**config.mk**
```make
export PLATFORM = ihp-sg13g2
export DESIGN_NAME = rate_divided_counter
export DESIGN_NICKNAME = d
export VERILOG_FILES = /design/src/rtl/rate_divided_counter.sv
export SDC_FILE = /design/constraint.sdc
export NUM_CORES = 1
export LEC_CHECK = 0
export ABC_CLOCK_PERIOD_IN_PS = 2500
export BUFFER_PORTS_ARGS = -buffer_cell sg13g2_buf_2
export CAP_MARGIN = 40
export CORE_MARGIN = 20
export CORE_UTILIZATION = 64
export CTS_CLUSTER_DIAMETER = 40
export DETAILED_ROUTE_END_ITERATION = 8
export HOLD_SLACK_MARGIN = 0.03
export PLACE_DENSITY = 0.92
export SETUP_SLACK_MARGIN = 0.5
export SLEW_MARGIN = 30
export SYNTH_ARGS = -nofsm -noshare
export SYNTH_HDL_FRONTEND = slang
export SYNTH_SLANG_ARGS = --single-unit
```
**constraint.sdc**
```tcl
create_clock -name clock -period 2.5 [get_ports clock]
set_input_delay 0.5 -clock clock [delete_from_list [all_inputs] [get_ports clock]]
set_output_delay 0.5 -clock clock [all_outputs]
set_load 0.02 [all_outputs]
```
**src/rtl/rate_divided_counter.sv**
```systemverilog
// rate_divided_counter
//   Hex digit counter whose advance rate is chosen by a down-counting clock
//   divider. The digit feeds a 7-segment decoder.
//
//   Parameter CLK_FREQ : clock cycles per second (divider base).
//   Optional feature   : define LOAD_EN to add the parallel-load port pair.
//
//   Ports
//     clock   in   sole clock, rising edge
//     resetn  in   asynchronous active-low reset
//     enable  in   count enable; low freezes divider and digit
//     speed   in   [1:0] rate: 00 every cycle, 01 1 Hz, 10 0.5 Hz, 11 0.25 Hz
//     load    in   parallel-load strobe (LOAD_EN only)
//     d       in   [3:0] parallel-load value (LOAD_EN only)
//     q       out  [3:0] current hex digit
//     tick    out  one-cycle pulse when q advances from counting
//     wrap    out  one-cycle pulse when q advances F->0 from counting
module rate_divided_counter #(
  parameter int unsigned CLK_FREQ = 50000000
) (
  input  logic       clock,
  input  logic       resetn,
  input  logic       enable,
  input  logic [1:0] speed,
`ifdef LOAD_EN
  input  logic       load,
  input  logic [3:0] d,
`endif
  output logic [3:0] q,
  output logic       tick,
  output logic       wrap
);

  localparam int unsigned RD_W = $clog2(4 * CLK_FREQ);

  localparam logic [RD_W-1:0] RELOAD_1HZ  = RD_W'(CLK_FREQ - 1);
  localparam logic [RD_W-1:0] RELOAD_HALF = RD_W'(2 * CLK_FREQ - 1);
  localparam logic [RD_W-1:0] RELOAD_QTR  = RD_W'(4 * CLK_FREQ - 1);

  function automatic logic [RD_W-1:0] reload(input logic [1:0] s);
    case (s)
      2'b00:   return '0;
      2'b01:   return RELOAD_1HZ;
      2'b10:   return RELOAD_HALF;
      default: return RELOAD_QTR;
    endcase
  endfunction

  logic [RD_W-1:0] rd_q, rd_d;
  logic [3:0]      q_q, q_d;
  logic [1:0]      speed_r_q, speed_r_d;
  logic            tick_q, tick_d;
  logic            wrap_q, wrap_d;
  logic            load_w;
  logic [3:0]      load_val;

`ifdef LOAD_EN
  assign load_w   = load;
  assign load_val = d;
`else
  assign load_w   = 1'b0;
  assign load_val = '0;
`endif

  // Priority: load, then speed change (regardless of enable), then count.
  always_comb begin
    rd_d      = rd_q;
    q_d       = q_q;
    speed_r_d = speed_r_q;
    tick_d    = 1'b0;
    wrap_d    = 1'b0;
    if (load_w) begin
      q_d       = load_val;
      rd_d      = reload(speed);
      speed_r_d = speed;
    end else if (speed != speed_r_q) begin
      rd_d      = reload(speed);
      speed_r_d = speed;
    end else if (enable) begin
      if (rd_q == '0) begin
        q_d    = q_q + 4'd1;
        rd_d   = reload(speed_r_q);
        tick_d = 1'b1;
        wrap_d = (q_q == 4'hF);
      end else begin
        rd_d = rd_q - 1'b1;
      end
    end
  end

  always_ff @(posedge clock or negedge resetn) begin
    if (!resetn) begin
      rd_q      <= '0;
      q_q       <= '0;
      speed_r_q <= '0;
      tick_q    <= 1'b0;
      wrap_q    <= 1'b0;
    end else begin
      rd_q      <= rd_d;
      q_q       <= q_d;
      speed_r_q <= speed_r_d;
      tick_q    <= tick_d;
      wrap_q    <= wrap_d;
    end
  end

  assign q    = q_q;
  assign tick = tick_q;
  assign wrap = wrap_q;

`ifndef LOAD_EN
  logic unused_load;
  assign unused_load = ^{load_w, load_val};
`endif

endmodule
```
==> summary.md, run 1 <==
| Metric | Value |
|---|---|
| Initial antenna violation count | 0 |
| Synth Cell Area | 0.00399 sq mm |
| TNS Setup | 0 ns |
| Final slew viol count | 0 |
| Hold Crit Start | rd_q[21]$_DFFE_PN0P_ |
| # resized after CTS | 0 |
| Global route overflow | 0 |
| FP Rows | 20 |
| Final worst-path setup slack | 0.631 ns |
| Share of cells above drive strength 1 | 9.00% |
| Worst path arrival time | 1.97 ns |
| CP max FO | 7 |
| WHS Endpoint | rd_q[21]$_DFFE_PN0P_ |
| Period utilisation layout | 74.8% |
| TritonCTS Sinks | 36 |
| Initial DRT Pass Iterations | 4 |
| RSZ-0062 raised after global routing | no |
| Hold crit path type | flop to flop |
| # setup viols final | 0 |
| Post-Place Cells | 284 |
| Max-fanout violation count | 0 |
| Worst VDD drop | 2520 uV |
| Final wirelength | 7490 um |
| Maximum clock path buffer count | 2 |
| DRT antenna net count | 0 |
| Sequential element share of the synthesized area | 44.2% |
| Largest cells by area after synthesis | dfrbpq_1, o21ai_1, a21oi_1, nand3_1, nand2_1 |
| Ant diodes | 0 |
| Area delta synth->final | 6.91% |
| #FFs+latches synth | 36 |
| Worst slew pin tran | 0.384 ns |
| Starting density of the core | 67.1% |
| Slew HR | 84.7% |
| Main synth FF type | dfrbpq_1 |
| Largest net degree at the start of global routing | 9 |
| Worst reg2reg startpoint | rd_q[0]$_DFFE_PN0P_ |
| Worst setup EP type | flop |
| Most frequent cells in the layout | dfrbpq_1, o21ai_1, buf_1, a21oi_1, nand2_1 |
| Reg2Reg Setup Slack | 0.63 ns |
| Count of cell types in the netlist | 32 |
| DIE WIDTH | 119 um |
| R2R Path End | rd_q[15]$_DFFE_PN0P_ |
| Dpl hpwl | 5820 um |
| GPL Wtd Cong | 0.475 |
| Tap cells | 0 |
| Leakage | 122 nW |
| Fin cells | 300 |
| Root buffer cell | buf_4 |
| Most common cell after layout, fill and taps aside | dfrbpq_1 |
| Wire per inst | 25.0 um |
| Hold Buf Count CTS | 0 |
| Status | complete, no violations |
| Pwr Total | 0.00134 W |
| Avg Cell Area, Syn | 14.9 sq um |
| Synthesis Warnings | 1 |
| Vias in the first global route | 2,034 |
| Clk slew on worst S/H paths | 0.04 ns |
| Post-Synthesis Cells | 268 |
| GRT Overall Usage | 7.76% |
| Number of max-cap violations | 0 |
| Core area | 0.00595 sq mm |
| WHS Path Cells | 2 |
| Number of remaining DRC errors | 0 |
| Num CTS Buffers | 9 |
| Post-synth top area cell | dfrbpq_1 |
| Startpoint Class | flop |
| Die ar. | 0.0142 sq mm |
| DR vias | 2,113 |
| Pre-CTS setup slack | 0.541 ns |
| Syn nets | 273 |
| First-pass GRT wire length | 12,400 um |
| Initial DRC count | 187 |
| Top-Level Pins | 11 |
| Setup CP Type | flop to flop |
| H-tree depth | 3 |
| Data required, critical path | 2.60 ns |
| TritonCTS clock tree | built |
| Final Hold Fails | 0 |
| Vias per cell | 7.04 |
| Share of the synthesized area in the top cell type | 44.2% |
| Worst r2r path cells | 9 |
| Die height | 119 um |
| Worst-skew pair later-pin latency | 0.23 ns |
| Fmax | 0.535 GHz |
| Final Skew | 0.00776 ns |
| Final net count | 303 |
| IO Port Bufs | 10 |
| PD cells | 315 mW/mm^2 |
| Period minus WS final | 1.87 ns |
registers in the layout, summed over array words and instances (netlist names):
signal and cells:
rd_q 28, tick 1, q 4, wrap 1, speed_r_q 2
cells in the mapped netlist (7+ instances only):
| cell type | instances |
|---|---|
| nor3_1 | 11 |
| nor4_1 | 7 |
| nand3_1 | 20 |
| inv_1 | 14 |
| dfrbpq_1 | 36 |
| nand2_1 | 24 |
| buf_1 | 12 |
| a22oi_1 | 9 |
| o21ai_1 | 31 |
| nand4_1 | 10 |
| nor2_1 | 13 |
| a21oi_1 | 26 |
cell type report:
cell class	count	area, sq um
Clock inverter	4	21.8
Inverter	14	76.2
Sequential cell	36	1760
Multi-Input combinational cell	200	1990
Timing Repair Buffer	37	287
Clock buffer	9	131
Fill cell	297	1680
critical path, stage by stage (launching register included):
cell and delay, ns:
dfrbpq_1 0.24, nor4_2 0.29, nand4_1 0.15, buf_1 0.12, or3_1 0.22, buf_1 0.14
a22oi_1 0.22, buf_1 0.20, a21oi_1 0.07, o21ai_1 0.10
through the flow:
stage / area (sq um) / hold slack [ns] / utilization [%]
final: 4270 / 0.303 / 71.7
after CTS: 4250 / 0.298 / 71.3
after global routing: 4270 / 0.314 / 71.7
after detailed placement: 4090 / 0.285 / 68.8
after global placement: 4090 / 0.281 / 68.8
after floorplan: 3990 / 0.263 / -
worst max-delay path by stage:
stage | start | to | depth (start not counted) | slack (ns)
3_3_place_gp | rd_q[0]$_DFFE_PN0P_ | rd_q[15]$_DFFE_PN0P_ | 8 | 0.61
3_5_place_dp | speed[0] | rd_q[23]$_DFFE_PN0P_ | 8 | 0.54
4_1_cts | rd_q[0]$_DFFE_PN0P_ | rd_q[15]$_DFFE_PN0P_ | 8 | 0.53
6_report | rd_q[0]$_DFFE_PN0P_ | rd_q[15]$_DFFE_PN0P_ | 9 | 0.63
2_1_floorplan | speed[0] | rd_q[2]$_DFFE_PN0P_ | 8 | 1.04
5_1_grt | rd_q[0]$_DFFE_PN0P_ | rd_q[15]$_DFFE_PN0P_ | 9 | 0.51
routing by layer:
| metal | vias to the layer above | GRT usage (%) | routed length [um] |
|---|---|---|---|
| Metal5 | - | 0 | 0 |
| Metal3 | 120 | 11.4 | 3060 |
| Metal1 | 1057 | - | - |
| Metal4 | 0 | 0.171 | 626 |
| Metal2 | 936 | 20.8 | 3800 |
kinds of logic after synthesis:
logic type / share of synthesized area [%]
XOR/XNOR: 2.18
AO/OA/AOI/OAI: 18.0
AND/OR/NAND/NOR: 29.1
buffers and inverters: 6.00
multiplexers: 0.455
flip-flops: 44.2
where the power goes:
| part | internal [W] | switching, W |
|---|---|---|
| clock network | 0.000137 | 0.000136 |
| registers | 0.000855 | 0.0000468 |
| logic | 0.0000598 | 0.000109 |
what timing repair did:
| action | 4_1_cts | 5_1_grt |
|---|---|---|
| setup buffers | 0 | 3 |
| endpoints found under the hold margin | 0 | 0 |
| endpoints found under the setup margin | 0 | 10 |
Note: power is estimated with default switching activity, not from simulation.
==> inputs of run 2 (changes only) <==
Settings changed: ABC_AREA from default to 1, ABC_CLOCK_PERIOD_IN_PS 2500 to 1900, CORE_UTILIZATION 64 to 60, PLACE_DENSITY 0.92 to 0.88.
Clock period 2.5 ns to 1.9 ns, I/O delays scaled along.
==> run 2 against run 1 <==
  * The run now ends with negative setup slack unresolved
  * Clock-buffer cell count grew 3
  * Fmax is 7.8% lower
  * Largest cell class unchanged
  * Design area grew 15%
  * Register-to-register slack worse by 0.76 ns
  * Cell count rose by 20%
==> summary.md, run 2 <==
| Metric | Value |
|---|---|
| Status | finished, violations left |
| Failing checks | negative setup slack |
| Vias per cell | 6.53 (-7.3%) |
| Die height | 119 um (+0.11%) |
| Fmax | 0.493 GHz (-7.8%) |
| Area delta synth->final | 30.7% |
| Share of the synthesized area in the top cell type | 47.0% (+2.8 points) |
| Largest register FFs | 28 (unchanged) |
| Initial DRT Pass Iterations | 4 (unchanged) |
| Hold Buf Count CTS | 0 (unchanged) |
| Sequential element share of the synthesized area | 47.0% (+2.8 points) |
| Root buffer cell | buf_4 |
| Hold Crit Start | speed[1] |
| Dpl hpwl | 4650 um (-20%) |
| Avg Cell Area, Syn | 13.9 sq um (-6.7%) |
| Top-Level Pins | 11 (unchanged) |
| Worst path arrival time | 2.14 ns (+0.17 ns) |
| GRT Overall Usage | 8.15% (+0.40 points) |
| Sw frac | 23.3% (+1.5 points) |
| Biggest register | rd_q |
| Final net count | 361 (+19%) |
| TNS Setup | -0.276 ns (-0.276 ns) |
| DR vias | 2,357 (+12%) |
| Final Instance Area | 0.00491 sq mm (+15%) |
| Worst VDD drop | 3450 uV (+37%) |
| Synth Cell Area | 0.00375 sq mm (-6.0%) |
| Largest cells by area after synthesis | dfrbpq_1, a21oi_1, nand2_1, nor2_1, xnor2_1 |
| Top cells by count, synth | nand2_1, nor2_1, a21oi_1 |
| Slowest stage cell, crit path | dfrbpq_2 |
| Synthesis Warnings | 1 (unchanged) |
| DP Area | 0.00390 sq mm (-4.8%) |
| Post-Synthesis Cells | 270 (+0.75%) |
| Slew HR | 89.4% (+4.7 points) |
| IO Port Bufs | 10 (unchanged) |
| Core area | 0.00595 sq mm (unchanged) |
| Wire per inst | 25.2 um (+1.1%) |
| Maximum clock path buffer count | 2 (unchanged) |
| Max-fanout violation count | 0 (unchanged) |
| Number of remaining DRC errors | 0 (unchanged) |
| CP max FO | 2 (-5) |
| FP Rows | 20 (unchanged) |
| WL Metal2 | 5070 um (+33%) |
| Worst reg2reg startpoint | rd_q[1]$_DFFE_PN0P_ |
| Data required, critical path | 2.01 ns (-0.59 ns) |
| Logic pwr share | 18.1% (+5.5 points) |
| Most common cell after layout, fill and taps aside | buf_1 |
| Share of cells above drive strength 1 | 29.9% (+21 points) |
| Worst-skew pair later-pin latency | 0.23 ns (about the same) |
| Final worst-path setup slack | -0.126 ns (-0.758 ns) |
| Final Hold Fails | 0 (unchanged) |
| Final Skew | 0.00672 ns (-0.00104 ns) |
| #FFs+latches synth | 36 (unchanged) |
| Post-synth top area cell | dfrbpq_1 |
| Vias in the first global route | 2,052 (+0.88%) |
| CP Cell Sequence | nor2_2, buf_1, buf_1, buf_2, buf_2, buf_2, buf_1, buf_1, buf_1, buf_2, buf_2, buf_2, buf_1, buf_1, buf_1, buf_1, buf_1, buf_1, buf_2, a21oi_2, nand2b_1, a21oi_2, a21oi_2 |
| Hold crit path type | input pin to flop |
| Syn nets | 275 (+0.73%) |
| Worst slew pin tran | 0.267 ns (-0.117 ns) |
| DR WL Metal3 | 3150 um (+2.7%) |
| Number of max-cap violations | 0 (unchanged) |
| Startpoint Class | flop |
| Setup CP Type | flop to flop |
| Main synth FF type | dfrbpq_1 |
| DR WL Metal4 | 888 um (+42%) |
| Count of cell types in the netlist | 24 (-25%) |
| Initial antenna violation count | 0 (unchanged) |
| Initial DRC count | 308 (+65%) |
| P_int | 0.00147 W (+39%) |
| Period utilisation layout | 107% (+32 points) |
| Starting density of the core | 63.1% (-4.0 points) |
| TritonCTS Sinks | 36 (unchanged) |
| Num CTS Buffers | 9 (unchanged) |
| Tap cells | 0 (unchanged) |
| # setup viols final | 7 (+7) |
| PD cells | 389 mW/mm^2 (+24%) |
| Largest net degree at the start of global routing | 9 (unchanged) |
| Worst setup EP type | flop |
| Psw | 0.000444 W (+52%) |
| Register share of total power | 61.5% (-5.6 points) |
| Clk slew on worst S/H paths | 0.04 ns (about the same) |
| Period minus WS final | 2.03 ns (+0.158 ns) |
| H-tree depth | 3 (unchanged) |
| Final slew viol count | 0 (unchanged) |
| Global route overflow | 0 (unchanged) |
| Slowest stage delay, CP | 0.19 ns (-0.10 ns) |
| DRT antenna net count | 0 (unchanged) |
| DIE WIDTH | 119 um (+0.11%) |
| Critical path's top delay family | buffers and inverters |
| Final wirelength | 9110 um (+22%) |
| RSZ-0062 raised after global routing | yes |
| Most frequent cells in the layout | buf_1, nor2_1, dfrbpq_1, nand2_1 |
| GPL Wtd Cong | 0.463 (-2.5%) |
| Die ar. | 0.0142 sq mm (+0.21%) |
| Leakage | 105 nW (-14%) |
| First-pass GRT wire length | 12,600 um (+2.2%) |
| Ant diodes | 0 (unchanged) |
| TritonCTS clock tree | built |
| Buf+Inv Stages, Crit Path | 18 (+15) |
| Worst path most repeated cell | buf_1 |
| Pre-CTS setup slack | 0.0119 ns (-0.529 ns) |
| Clk pwr share | 20.3% (about the same) |
| Worst Setup SP | rd_q[1]$_DFFE_PN0P_ |
## run 2: cell count changes after synthesis, sizes merged, moves of 5 or more
cell,delta
nor2,+32
buf,-9
nor3,-9
a22oi,-6
a21oi,+12
a21o,-6
o21ai,-16
nand4,-10
inv,+14
nand3,-5
xnor2,+8
nor4,-10
nand2,+21
## run 2: path summary, 6_finish.rpt
check,end,slack (ns),depth (start not counted)
worst min-delay path,speed_r_q[1]$_DFFE_PN0P_,0.28,1
min in group asynchronous,rd_q[19]$_DFFE_PN0P_,0.39,1
worst max-delay path,rd_q[3]$_DFFE_PN0P_,-0.13,23
worst min register to register,q[2]$_DFFE_PN0P_,0.31,1
max in group asynchronous,rd_q[4]$_DFFE_PN0P_,1.01,3
worst max register to register,rd_q[3]$_DFFE_PN0P_,-0.13,23
## run 2: area by class of cell
cell class | count | area, sq um
Sequential cell | 36 | 1770
Timing Repair Buffer | 84 | 831
Clock buffer | 12 | 152
Clock inverter | 4 | 21.8
Fill cell | 213 | 1040
Inverter | 28 | 163
Multi-Input combinational cell | 197 | 1970
## run 2: power groups by stage
stage | registers [W] | clock network, W | logic, W
finish | 0.00118 | 0.000388 | 0.000346
detailed placement | 0.00118 | 0 | 0.000205
CTS | 0.00117 | 0.000389 | 0.000279
global placement | 0.00118 | 0 | 0.000197
global route | 0.00118 | 0.000428 | 0.000374
floorplan | 0.00117 | 0 | 0.000153
## run 2: stage by stage
step / hold WS (ns) / total power [W] / util (%) / std cells
floorplan: 0.279 / 0.00132 / - / 270
global placement: 0.292 / 0.00137 / 65.5 / 288
detailed placement: 0.296 / 0.00138 / 65.5 / 288
CTS: 0.266 / 0.00184 / 77.7 / 353
global route: 0.259 / 0.00198 / 82.5 / 361
finish: 0.282 / 0.00191 / 82.5 / 361
## run 2: logic make-up after synthesis
logic type      synth area share, %
simple gates                   26.9
compound gates                 13.7
buf+inv                        6.24
flops                          47.0
xor+xnor                       6.19
## run 2: routing by layer
layer,part of all wire [%],GRT usage [%]
Metal4,9.7,1.44
Metal3,35,9.47
Metal5,0.14,0
Metal2,56,23.9
## run 2: worst reg2reg max path, stage by stage, from the launching register on
cell      delay (ns)
dfrbpq_2        0.19
nor2_2          0.07
buf_1           0.08
buf_1           0.08
buf_2           0.09
buf_2           0.07
buf_2           0.07
buf_1           0.06
buf_1           0.07
buf_1           0.07
buf_2           0.08
buf_2           0.07
buf_2           0.07
buf_1           0.06
buf_1           0.08
buf_1           0.07
buf_1           0.07
buf_1           0.07
buf_1           0.08
buf_2           0.09
a21oi_2         0.05
nand2b_1        0.11
a21oi_2         0.09
a21oi_2         0.07
## run 2: repair_timing
| action | CTS | global route |
|---|---|---|
| setup buffers | 49 | 8 |
| gates resized for setup | 40 | 51 |
| cloned | 0 | 0 |
| pin swaps | 25 | 21 |
| setup endpoints to repair | 34 | 34 |
